$ cat config.mk
export PLATFORM = ihp-sg13g2
export DESIGN_NAME = div_scheduler
export DESIGN_NICKNAME = d
export VERILOG_FILES = /design/src/rtl/div_pkg.sv /design/src/rtl/div_step.sv /design/src/rtl/div_scheduler.sv
export SDC_FILE = /design/constraint.sdc
export NUM_CORES = 1
export LEC_CHECK = 0
export BUFFER_PORTS_ARGS = -buffer_cell sg13g2_buf_2
export CAP_MARGIN = 20
export CORE_ASPECT_RATIO = 1.2
export CORE_UTILIZATION = 30
export CTS_CLUSTER_DIAMETER = 50
export DETAILED_ROUTE_END_ITERATION = 10
export GPL_ROUTABILITY_DRIVEN = 0
export PLACE_DENSITY = 0.57
export SLEW_MARGIN = 15
export SYNTH_ARGS = -nofsm -noshare
export SYNTH_HDL_FRONTEND = slang
export SYNTH_HIERARCHICAL = 1
export SYNTH_SLANG_ARGS = --single-unit
$ cat constraint.sdc
create_clock -name clk -period 2.7 [get_ports clk]
set_input_delay 0.405 -clock clk [delete_from_list [all_inputs] [get_ports clk]]
set_output_delay 0.405 -clock clk [all_outputs]
set_load 0.02 [all_outputs]
$ cat src/rtl/div_pkg.sv
// Shared constants and state type for the divide scheduler.
// Widths, step count and FSM encoding used by div_scheduler/div_step.
package div_pkg;

  localparam int A_W   = 64;
  localparam int B_W   = 32;
  localparam int STEPS = 64;

  typedef enum logic [1:0] {
    IDLE = 2'd0,
    BUSY = 2'd1,
    DONE = 2'd2
  } div_state_t;

endpackage

$ cat src/rtl/div_step.sv
// One combinational restoring-division step on {rem,quot}.
// In: rem, quot, b. Out: rem_nx (B_W+1, MSB always 0), quot_nx.
module div_step #(
  parameter int A_W = 64,
  parameter int B_W = 32
) (
  input  logic [B_W-1:0] rem,
  input  logic [A_W-1:0] quot,
  input  logic [B_W-1:0] b,
  output logic [B_W:0]   rem_nx,
  output logic [A_W-1:0] quot_nx
);

  logic [B_W:0] sh;
  logic [B_W:0] diff;
  logic         ge;

  // rem < b on entry, so the shifted value is < 2b and
  // the difference always fits back into B_W bits.
  assign sh      = {rem, quot[A_W-1]};
  assign ge      = sh >= {1'b0, b};
  assign diff    = sh - {1'b0, b};
  assign rem_nx  = ge ? diff : sh;
  assign quot_nx = {quot[A_W-2:0], ge};

endmodule

$ cat src/rtl/div_scheduler.sv
// Two-requester round-robin front end to a 64-step divider.
// Ports: clk/rst, req_valid/ready/a/b in, rsp_valid/ready/id/quot/rem/dz out.
module div_scheduler #(
  parameter int A_W   = 64,
  parameter int B_W   = 32,
  parameter int N_REQ = 2
) (
  input  logic               clk,
  input  logic               rst,
  input  logic [N_REQ-1:0]   req_valid,
  output logic [N_REQ-1:0]   req_ready,
  input  logic [N_REQ*A_W-1:0] req_a,
  input  logic [N_REQ*B_W-1:0] req_b,
  output logic               rsp_valid,
  input  logic               rsp_ready,
  output logic               rsp_id,
  output logic [A_W-1:0]     rsp_quot,
  output logic [A_W-1:0]     rsp_rem,
  output logic               rsp_dz
);

  import div_pkg::*;

  div_state_t     state;
  logic           ptr;
  logic [5:0]     cnt;
  logic [B_W-1:0] b_q;
  logic [A_W-1:0] quot;
  logic [A_W-1:0] rem;

  logic           gid;
  logic [A_W-1:0] a_sel;
  logic [B_W-1:0] b_sel;
  logic [B_W:0]   rem_nx;
  logic [A_W-1:0] quot_nx;
  logic           acc;

  // Favour the pointer's requester, else fall back to the other.
  always_comb begin
    gid = ptr;
    if (!req_valid[ptr]) gid = ~ptr;
  end

  always_comb begin
    req_ready = '0;
    if (!rst && state == IDLE && req_valid[gid])
      req_ready[gid] = 1'b1;
  end

  assign acc   = |req_ready;
  assign a_sel = req_a[gid*A_W +: A_W];
  assign b_sel = req_b[gid*B_W +: B_W];

  div_step #(.A_W(A_W), .B_W(B_W)) u_step (
    .rem     (rem[B_W-1:0]),
    .quot    (quot),
    .b       (b_q),
    .rem_nx  (rem_nx),
    .quot_nx (quot_nx)
  );

  always_ff @(posedge clk) begin
    if (rst) begin
      state     <= IDLE;
      ptr       <= 1'b0;
      cnt       <= '0;
      b_q       <= '0;
      quot      <= '0;
      rem       <= '0;
      rsp_valid <= 1'b0;
      rsp_id    <= 1'b0;
      rsp_dz    <= 1'b0;
    end else begin
      unique case (state)
        IDLE: begin
          if (acc) begin
            ptr    <= ~gid;
            rsp_id <= gid;
            b_q    <= b_sel;
            if (b_sel == '0) begin
              quot      <= '1;
              rem       <= a_sel;
              rsp_dz    <= 1'b1;
              rsp_valid <= 1'b1;
              state     <= DONE;
            end else begin
              quot   <= a_sel;
              rem    <= '0;
              cnt    <= '0;
              rsp_dz <= 1'b0;
              state  <= BUSY;
            end
          end
        end
        BUSY: begin
          quot <= quot_nx;
          rem  <= A_W'(rem_nx);
          cnt  <= cnt + 6'd1;
          if (cnt == 6'(STEPS - 1)) begin
            rsp_valid <= 1'b1;
            state     <= DONE;
          end
        end
        DONE: begin
          if (rsp_ready) begin
            rsp_valid <= 1'b0;
            state     <= IDLE;
          end
        end
        default: state <= IDLE;
      endcase
    end
  end

  assign rsp_quot = quot;
  assign rsp_rem  = rem;

endmodule

==> run metrics, run 1 <==
Synth Instances 1453; number of clock sinks 172; slowest CP cell dfrbpq_1; worst endpoint required time about 2.9 ns; # diodes 0; largest net degree at the start of global routing 17; post-DP HPWL 51300 µm; Vias 11900; Longest Clk Path Bufs 3; maximum clock rate 399 MHz; Lkg Pwr 2860 nW; Tot GR Track Use 0.0871; final instance area 0.0275 mm²; top cell type's share of synthesized area 0.393; total grt overflow 0; Metal4 Track Usage GR 0.00369; H-tree levels 5; max-fanout violation count 1; WHS Endpoint rsp_rem[50]; Core Footprint 0.0708 mm²; CP Launch Point rsp_rem[1]; period utilization 0.928; Worst Setup End Kind flop; RR Startpoint rsp_rem[1]; share of layout cells above drive strength 1 0.210; final WL about 62000 µm; Final Hold Viols 0; ANT nets after route 0; Area contributors post-synth dfrbpq_1, a221oi_1, nor2_1; Synth top cells by count nor2_1, dfrbpq_1, o21ai_1; worst reg2reg setup slack 0.19 ns; Max VDD drop 0.0175 V; hold path depth 2; most frequent CP cell a221oi_1; Slew @ Worst Pin 0.507 ns; failing checks max-fanout violations; reg2reg end rsp_rem[27]; Worst setup SP type flop; Synthesis Warnings 4; GRT Max-Usage Layer Metal2; CTS root buf buf_16; Hold Path Origin rsp_rem[50]; initial antenna violation count 0; Synth Area per Inst 14.7 µm²; Horiz. Die Dim 279 µm; First-pass DRT Iterations 5; die area 0.0914 mm²; row cnt 77; CP max stage delay about 0.23 ns; max cap viols 0; worst hold path type flop to flop; wire per inst around 31 µm; CP Data Arrival Time 2.69 ns; Most used DFF post-synth dfrbpq_1; I/O Buffers 329; later-pin clock latency in the skew report 0.30 ns; placed inst area 0.0251 mm²; top-count cell post-synth nor2_1; clk_skew 0.00513 ns; Tot Pwr 12.6 mW; post-layout min period 2.51 ns; sequential-to-total area share from yosys stat 0.393; crit path max fanout 8; area grow syn2layout 28.2%; vias in the first global route 12000; well tap count 0; post-synthesis register bit count 172; Reg2Reg Depth 17; Starting Density 0.302; library cells used by synthesis 34; Metal3 usage 0.138; Final setup viols 0; cts hold-fix bufs 0; Pwr per Cell Area 457 mW/mm²; DRC 0; slew margin rel. 0.798; global routing usage on Metal2 0.214; Final Max Tran Viols 0; Die Height 328 µm; CTS tree built; nets about 2200; Avg Vias per Cell ~6; TritonCTS buffer count 49; RSZ-0062 raised after global routing yes; Crit Path Class flop to flop; critical-path cell list nor2b_1 -> a221oi_1 -> a221oi_1 -> a21o_1 -> a221oi_1 -> buf_2 -> or3_1 -> a221oi_1 -> or4_1 -> nand3_1 -> buf_4 -> inv_8 -> buf_2 -> nand3_1 -> xnor2_1 -> a221oi_1 -> nor2_1; status complete, but fails checks; Synth Cell Area approximately 0.021 mm²; CTS clock-pin slew for the worst setup and hold paths 0.02 ns; post-synth top area cell dfrbpq_1; Top Ports 330; first-pass GRT wire length 90100 µm; DRT iter0 DRCs 603
-- cells by family (layout without fill, tap and decap cells) --
group | count (synthesis) | after routing | share of synthesized area
AO/OA/AOI/OAI | 373 | 373 | 0.194
XOR/XNOR | 62 | 62 | 0.0420
buffers and inverters | 215 | 590 | 0.0900
flip-flops | 172 | 172 | 0.393
multiplexers | 69 | 69 | 0.0584
other | 1 | 172 | 0.000339
AND/OR/NAND/NOR | 561 | 561 | 0.222
-- how the worst max path moves through the flow --
stage	to	slack, ns	depth (start not counted)
floorplan	rsp_rem[28]	0.35	16
global placement	rsp_rem[11]	0.14	15
detailed placement	rsp_rem[28]	0.03	15
CTS	rsp_rem[28]	0.02	15
global route	rsp_rem[27]	-0.02	17
finish	rsp_rem[27]	0.19	17
-- final cells by class --
| type | instances | area (µm²) |
|---|---|---|
| inverter | 34 | 198 |
| fill | 4567 | 43400 |
| sequential | 172 | 8430 |
| timing repair buffer | 495 | 4230 |
| multi-input combinational | 1065 | 11100 |
| clock inverter | 12 | 65.3 |
| tie | 172 | 1250 |
| clock buffer | 49 | 2220 |
-- layout by cell type (no fill, tap or decap), types with 49 or more instances in the layout --
| cell type | instances |
|---|---|
| a21oi_1 | 70 |
| a221oi_1 | 113 |
| buf_1 | 152 |
| buf_16 | 49 |
| buf_2 | 341 |
| dfrbpq_1 | 172 |
| mux2_1 | 69 |
| nand2_1 | 76 |
| nand2b_1 | 63 |
| nor2_1 | 214 |
| o21ai_1 | 146 |
| tiehi | 172 |
| xnor2_1 | 52 |
-- power by group --
group | internal, mW | switching [mW]
sequential | 4.14 | 0.398
clock | 2.64 | 1.05
combinational | 1.76 | 2.58
-- state kept, by name, indices dropped and copies added, names as in the netlist --
name       count
rsp_quot      64
rsp_rem       64
b_q           32
cnt            6
state          2
ptr            1
rsp_dz         1
rsp_id         1
rsp_valid      1
-- layer usage --
layer	routed length, µm	vias up
Metal5	0	-
Metal4	2260	0
Metal3	27700	300
Metal2	31900	5463
Metal1	-	6108
-- through the flow --
step	hold WS (ns)	worst slack [ns]	cells	TNS [ns]	util
after floorplan	0.288	0.346	1624	0	-
after global placement	0.277	0.140	1930	0	0.354
after detailed placement	0.283	0.0318	1930	0	0.354
after CTS	0.292	0.0187	1991	0	0.387
after global routing	0.314	-0.0156	1999	-0.0362	0.388
final	0.287	0.193	1999	0	0.388
-- worst max-delay path, delay by kind of cell, from the launching register on --
kind	cells	cell delay, ns
DFF	1	0.23
AOI/OAI and AO/OA	6	0.88
buffers and inverters	4	0.42
xor gates and xnor gates	1	0.12
and+or+nand+nor	6	0.74
-- what timing repair did --
| action | in CTS | in global routing |
|---|---|---|
| setup buffers | 0 | 8 |
| endpoints found under the setup margin | 0 | 31 |
| resized for setup | 0 | 5 |
Note: power is estimated with default switching activity, not from simulation.
==> run 2, diff against run 1 <==
--- a/config.mk
+++ b/config.mk
@@ -8,11 +8,12 @@
 export BUFFER_PORTS_ARGS = -buffer_cell sg13g2_buf_2
 export CAP_MARGIN = 20
 export CORE_ASPECT_RATIO = 1.2
-export CORE_UTILIZATION = 30
+export CORE_UTILIZATION = 50
 export CTS_CLUSTER_DIAMETER = 50
 export DETAILED_ROUTE_END_ITERATION = 10
 export GPL_ROUTABILITY_DRIVEN = 0
-export PLACE_DENSITY = 0.57
+export GPL_TIMING_DRIVEN = 0
+export PLACE_DENSITY = 0.84
 export SLEW_MARGIN = 15
 export SYNTH_ARGS = -nofsm -noshare
 export SYNTH_HDL_FRONTEND = slang
==> run metrics, run 2 (synthesis results as in run 1) <==
worst hold path type flop to flop; placed inst area 0.0263 mm² (+5.0%); critical-path cell list buf_8 -> xor2_1 -> nor3_2 -> nand4_1 -> buf_1 -> nor3_2 -> a221oi_1 -> buf_4 -> buf_16 -> or3_1 -> a221oi_1 -> or4_1 -> nand3_1 -> buf_4 -> buf_16 -> inv_16 -> buf_16 -> buf_16 -> nand2_2 -> xnor2_1 -> a221oi_1 -> nor2_1; CP Data Arrival Time 3.06 ns (+0.37 ns); DRT iter0 DRCs 1357 (+130%); Crit Path Class flop to flop; Tot Pwr 12.5 mW (-0.17%); CP max stage delay 0.25 ns (+0.02 ns); Worst path top cell family by delay simple AND/OR/NAND/NOR gates; commonest non-fill, non-tap cell in the layout buf_2; Final TNS setup -0.632 ns (-0.632 ns); cts hold-fix bufs 0 (unchanged); share of layout cells above drive strength 1 0.221 (+0.0114); period utilization 1.04 (+0.115); ANT nets after route 0 (unchanged); Final Max Tran Viols 0 (unchanged); Slew @ Worst Pin 0.339 ns (-0.168 ns); Net Sw Frac 0.341 (+0.0204); crit path max fanout 8 (unchanged); Avg Vias per Cell 6.32 (+6.4%); CTS clock-pin slew for the worst setup and hold paths 0.03 ns (about the same); Starting Density 0.509 (+0.207); row cnt 59 (-23%); Tot GR Track Use 0.144 (+0.0571); Longest Clk Path Bufs 3 (unchanged); wire per inst 30.8 µm (-0.71%); max cap viols 0 (unchanged); most frequent cells in the layout buf_2, buf_1, nor2_1; post-layout min period 2.82 ns (+0.310 ns); I/O Buffers 329 (unchanged); TritonCTS buffer count 49 (unchanged); vias in the first global route 12900 (+7.8%); Power Internal 8.27 mW (-3.1%); well tap count 0 (unchanged); maximum clock rate 355 MHz (-11%); area grow syn2layout 33.0%; # diodes 0 (unchanged); # fillers 2048 (-55%); initial antenna violation count 0 (unchanged); part of the power in combinational logic 0.429 (+0.084); Non-Filler Instances 2149 (+7.5%); final WL 66100 µm (+6.7%); Core Footprint 0.0421 mm² (-41%); Final Hold Viols 0 (unchanged); Vias 13600 (+14%); Top Ports 330 (unchanged); failing checks max-fanout violations, negative setup slack; Horiz. Die Dim 224 µm (-20%); DP Cell Count 2049 (+6.2%); first-pass GRT wire length 96400 µm (+7.0%); largest net degree at the start of global routing 17 (unchanged); number of clock sinks 172 (unchanged); Worst Setup End Kind flop; Sw Pwr 4.27 mW (+6.2%); Min Hold Slack 0.287 ns (+0.000550 ns); nets 2336 (+6.9%); final worst slack -0.117 ns (-0.310 ns); slowest CP cell a221oi_1; Die Height 262 µm (-20%); clk_skew 0.00774 ns (+0.00261 ns); later-pin clock latency in the skew report 0.37 ns (+0.07 ns); Clk pwr share 0.212 (-0.082); status complete, but fails checks; RSZ-0062 raised after global routing yes; total grt overflow 0 (unchanged); Pwr per Cell Area 440 mW/mm² (-3.8%); most frequent CP cell buf_16; Lkg Pwr 1050 nW (-63%); Layout Utilization 0.677 (+0.290); First-pass DRT Iterations 5 (unchanged); WP buf/inv 9 (+5); H-tree levels 5 (unchanged); slew margin rel. 0.865 (+0.0671); post-DP HPWL 53600 µm (+4.5%); CTS tree built; CTS root buf buf_8; Worst setup SP type flop; Placement Setup Slack -1.01 ns (-1.04 ns); Final setup viols 17 (+17); DRC 0 (unchanged); Max VDD drop 0.00561 V (-68%); Reg power frac 0.359 (-0.002); final instance area 0.0285 mm² (+3.8%); die area 0.0586 mm² (-36%); worst endpoint required time 2.95 ns (+0.07 ns); max-fanout violation count 1 (unchanged)
==> run 2: cell count changes in the layout (fill, tap and decap cells not counted), sizes merged <==
cell / previous run / this run
buf: 544 / 694
==> run 2: what timing repair did <==
action / CTS / global route
setup buffers: 30 / 23
pin swaps: 22 / 22
hold endpoints to repair: 0 / 0
gates cloned: 0 / 0
setup endpoints to repair: 34 / 33
resized for setup: 24 / 16
==> run 2: worst paths after layout <==
kind,endpoint,cells past startpoint,start,slack (ns)
worst max register to register,rsp_rem[12],22,b_q[11],-0.12
worst min-delay path,rsp_rem[50],2,rsp_rem[50],0.29
worst max-delay path,rsp_rem[12],22,b_q[11],-0.12
worst min register to register,rsp_rem[50],2,rsp_rem[50],0.29
==> run 2: cell type report <==
| type | instances | area [µm²] | share of cell area |
|---|---|---|---|
| Buffer | 179 | 1750 | 0.0612 |
| Inverter | 34 | 214 | 0.00751 |
| Clock inverter | 12 | 65.3 | 0.00229 |
| Timing Repair Buffer | 466 | 4190 | 0.147 |
| Multi-Input combinational cell | 1065 | 11100 | 0.389 |
| Clock buffer | 49 | 1500 | 0.0528 |
| Sequential cell | 172 | 8430 | 0.296 |
| Tie cell | 172 | 1250 | 0.0438 |
==> run 2: layer usage <==
| layer | up-vias | routed length (µm) | track usage |
|---|---|---|---|
| Metal3 | 864 | 27700 | 0.212 |
| Metal4 | 8 | 6720 | 0.0168 |
| Metal1 | 6396 | - | - |
| Metal2 | 6315 | 31600 | 0.367 |
| Metal5 | - | 70 | 0 |
==> run 2: worst reg2reg max path, stage by stage (launching register included) <==
cell      delay (ns)
dfrbpq_2        0.20
buf_8           0.08
xor2_1          0.12
nor3_2          0.13
nand4_1         0.19
buf_1           0.12
nor3_2          0.09
a221oi_1        0.12
buf_4           0.12
buf_16          0.08
or3_1           0.15
a221oi_1        0.25
or4_1           0.15
nand3_1         0.08
buf_4           0.10
buf_16          0.08
inv_16          0.04
buf_16          0.07
buf_16          0.07
nand2_2         0.05
xnor2_1         0.13
a221oi_1        0.21
nor2_1          0.07
==> run 2: power by group through the flow <==
stage / Clock [mW] / Sequential, mW / Combinational [mW]
2_1_floorplan: 0 / 4.62 / 3.00
3_3_place_gp: 0 / 4.49 / 4.35
3_5_place_dp: 0 / 4.51 / 4.67
4_1_cts: 2.66 / 4.49 / 5.08
5_1_grt: 2.77 / 4.55 / 5.78
6_report: 2.66 / 4.50 / 5.38
==> run 3, diff against run 2 <==
--- a/config.mk
+++ b/config.mk
@@ -14,6 +14,7 @@
 export GPL_ROUTABILITY_DRIVEN = 0
 export GPL_TIMING_DRIVEN = 0
 export PLACE_DENSITY = 0.84
+export RECOVER_POWER = 100
 export SLEW_MARGIN = 15
 export SYNTH_ARGS = -nofsm -noshare
 export SYNTH_HDL_FRONTEND = slang
==> run metrics, run 3 (synthesis results as in run 1) <==
status complete, but fails checks; failing checks max-fanout violations, negative setup slack; number of clock sinks 172 (unchanged); Core Footprint 0.0421 mm² (unchanged); Final setup viols 29 (+12); Worst Setup End Kind flop; Avg Vias per Cell 6.31 (-0.12%); worst hold path type flop to flop; critical-path cell list buf_8 -> xor2_1 -> nor3_2 -> nand4_1 -> buf_1 -> nor3_2 -> a221oi_1 -> buf_4 -> buf_16 -> or3_1 -> a221oi_1 -> or4_1 -> nand3_1 -> buf_4 -> buf_16 -> inv_16 -> buf_16 -> buf_16 -> nand2_2 -> xnor2_1 -> a221oi_1 -> nor2_1; vias in the first global route 12900 (unchanged); DRT iter0 DRCs 1328 (-2.1%); Max VDD drop 0.00626 V (+12%); Die Height 262 µm (unchanged); later-pin clock latency in the skew report 0.37 ns (about the same); worst endpoint required time 2.95 ns (about the same); Tot Pwr 12.5 mW (-0.33%); crit path max fanout 8 (unchanged); Layout Utilization 0.673 (-0.00444); RR Startpoint b_q[11]; commonest non-fill, non-tap cell in the layout buf_1; largest net degree at the start of global routing 17 (unchanged); area grow syn2layout 32.2%; hold path depth 2 (unchanged); CP Data Arrival Time 3.08 ns (+0.02 ns); Worst setup SP type flop; most frequent CP cell buf_16; Crit Path Class flop to flop; share of layout cells above drive strength 1 0.173 (-0.0479); max-fanout violation count 1 (unchanged); Final TNS setup -1.18 ns (-0.543 ns); Final Max Tran Viols 0 (unchanged); die area 0.0586 mm² (unchanged); CP Depth 22 (unchanged); post-layout min period 2.84 ns (+0.0194 ns); I/O Buffers 329 (unchanged); slew margin rel. 0.865 (about the same); # fillers 2094 (+2.2%); slowest CP cell a221oi_1; # diodes 0 (unchanged); RSZ-0062 raised after global routing yes; Starting Density 0.509 (unchanged); Reg2Reg Depth 22 (unchanged); WL Metal3 27800 µm (+0.63%); most frequent cells in the layout buf_1, buf_2, nor2_1; wire per inst 30.8 µm (+0.16%); nets 2336 (unchanged); CP Launch Point b_q[11]; Top Ports 330 (unchanged); Final Hold Viols 0 (unchanged); H-tree levels 5 (unchanged); wl on Metal2 31700 µm (about the same); max cap viols 0 (unchanged); CTS clock-pin slew for the worst setup and hold paths 0.03 ns (about the same); final worst slack -0.136 ns (-0.0194 ns); well tap count 0 (unchanged); CTS tree built; WP buf/inv 9 (unchanged); Worst path top cell family by delay simple AND/OR/NAND/NOR gates; Placement Setup Slack -1.01 ns (unchanged); DP Cell Count 2049 (unchanged); cts hold-fix bufs 0 (unchanged); CP max stage delay 0.26 ns (about the same); Metal4 wire len 6640 µm (-1.3%); final WL 66200 µm (+0.16%); ANT nets after route 0 (unchanged); CTS root buf buf_8; Slew @ Worst Pin 0.339 ns (-0.000529 ns); total grt overflow 0 (unchanged); Vias 13600 (-0.12%); Non-Filler Instances 2149 (unchanged); Hold Path Origin rsp_rem[50]; initial antenna violation count 0 (unchanged); period utilization 1.05 (+0.00720); clk_skew 0.00766 ns (-0.0000858 ns); Longest Clk Path Bufs 3 (unchanged); Tot GR Track Use 0.144 (unchanged); maximum clock rate 353 MHz (-0.68%); Lkg Pwr 1050 nW (-0.30%); DRC 0 (unchanged); Pwr per Cell Area 442 mW/mm² (+0.33%); TritonCTS buffer count 49 (unchanged); First-pass DRT Iterations 5 (unchanged); first-pass GRT wire length 96400 µm (unchanged); Horiz. Die Dim 224 µm (unchanged); row cnt 59 (unchanged); post-DP HPWL 53600 µm (unchanged)
-- run 3: power breakdown --
group / internal (mW) / switching, mW
logic: 2.31 / 3.03
registers: 4.14 / 0.366
clock network: 1.77 / 0.886
total: 8.22 / 4.28
-- run 3: metal layers --
layer | GRT usage | vias up | part of all wire
Metal3 | 0.212 | 889 | 0.42
Metal2 | 0.367 | 6262 | 0.48
Metal1 | - | 6402 | -
Metal5 | 0 | - | 0.00085
Metal4 | 0.0168 | 14 | 0.10
-- run 3: cell type report --
type,instances,area (µm²),share of cell area
tie cells,172,1250,0.0441
flip-flops and latches,172,8430,0.298
plain buffers,179,1750,0.0616
repair buffers,466,4000,0.141
clock buffers,49,1500,0.0531
multi-input cells,1065,11100,0.392
clock inverters,12,65.3,0.00231
inverters,34,214,0.00756
-- run 3: timing repair --
item | 4_1_cts | 5_1_grt
pin swaps | 22 | 22
setup endpoints to repair | 34 | 33
setup buffers | 30 | 23
gates resized for setup | 24 | 16
-- run 3: final timing paths --
path / end / slack (ns)
max: rsp_rem[12] / -0.14
min: rsp_rem[50] / 0.28
max reg2reg: rsp_rem[12] / -0.14
min reg2reg: rsp_rem[50] / 0.28
-- run 3: worst min-delay path, delay by kind of cell, from the launching register on --
family             cells  cell delay, ns
AOI/OAI and AO/OA      1            0.04
DFF                    1            0.17
and+or+nand+nor        1            0.03
-- run 3: metrics by stage --
step / area [µm²] / hold WS [ns]
2_1_floorplan: 22700 / 0.288
6_report: 28300 / 0.283
3_3_place_gp: 25700 / 0.274
3_5_place_dp: 26300 / 0.277
4_1_cts: 28300 / 0.285
5_1_grt: 28300 / 0.294
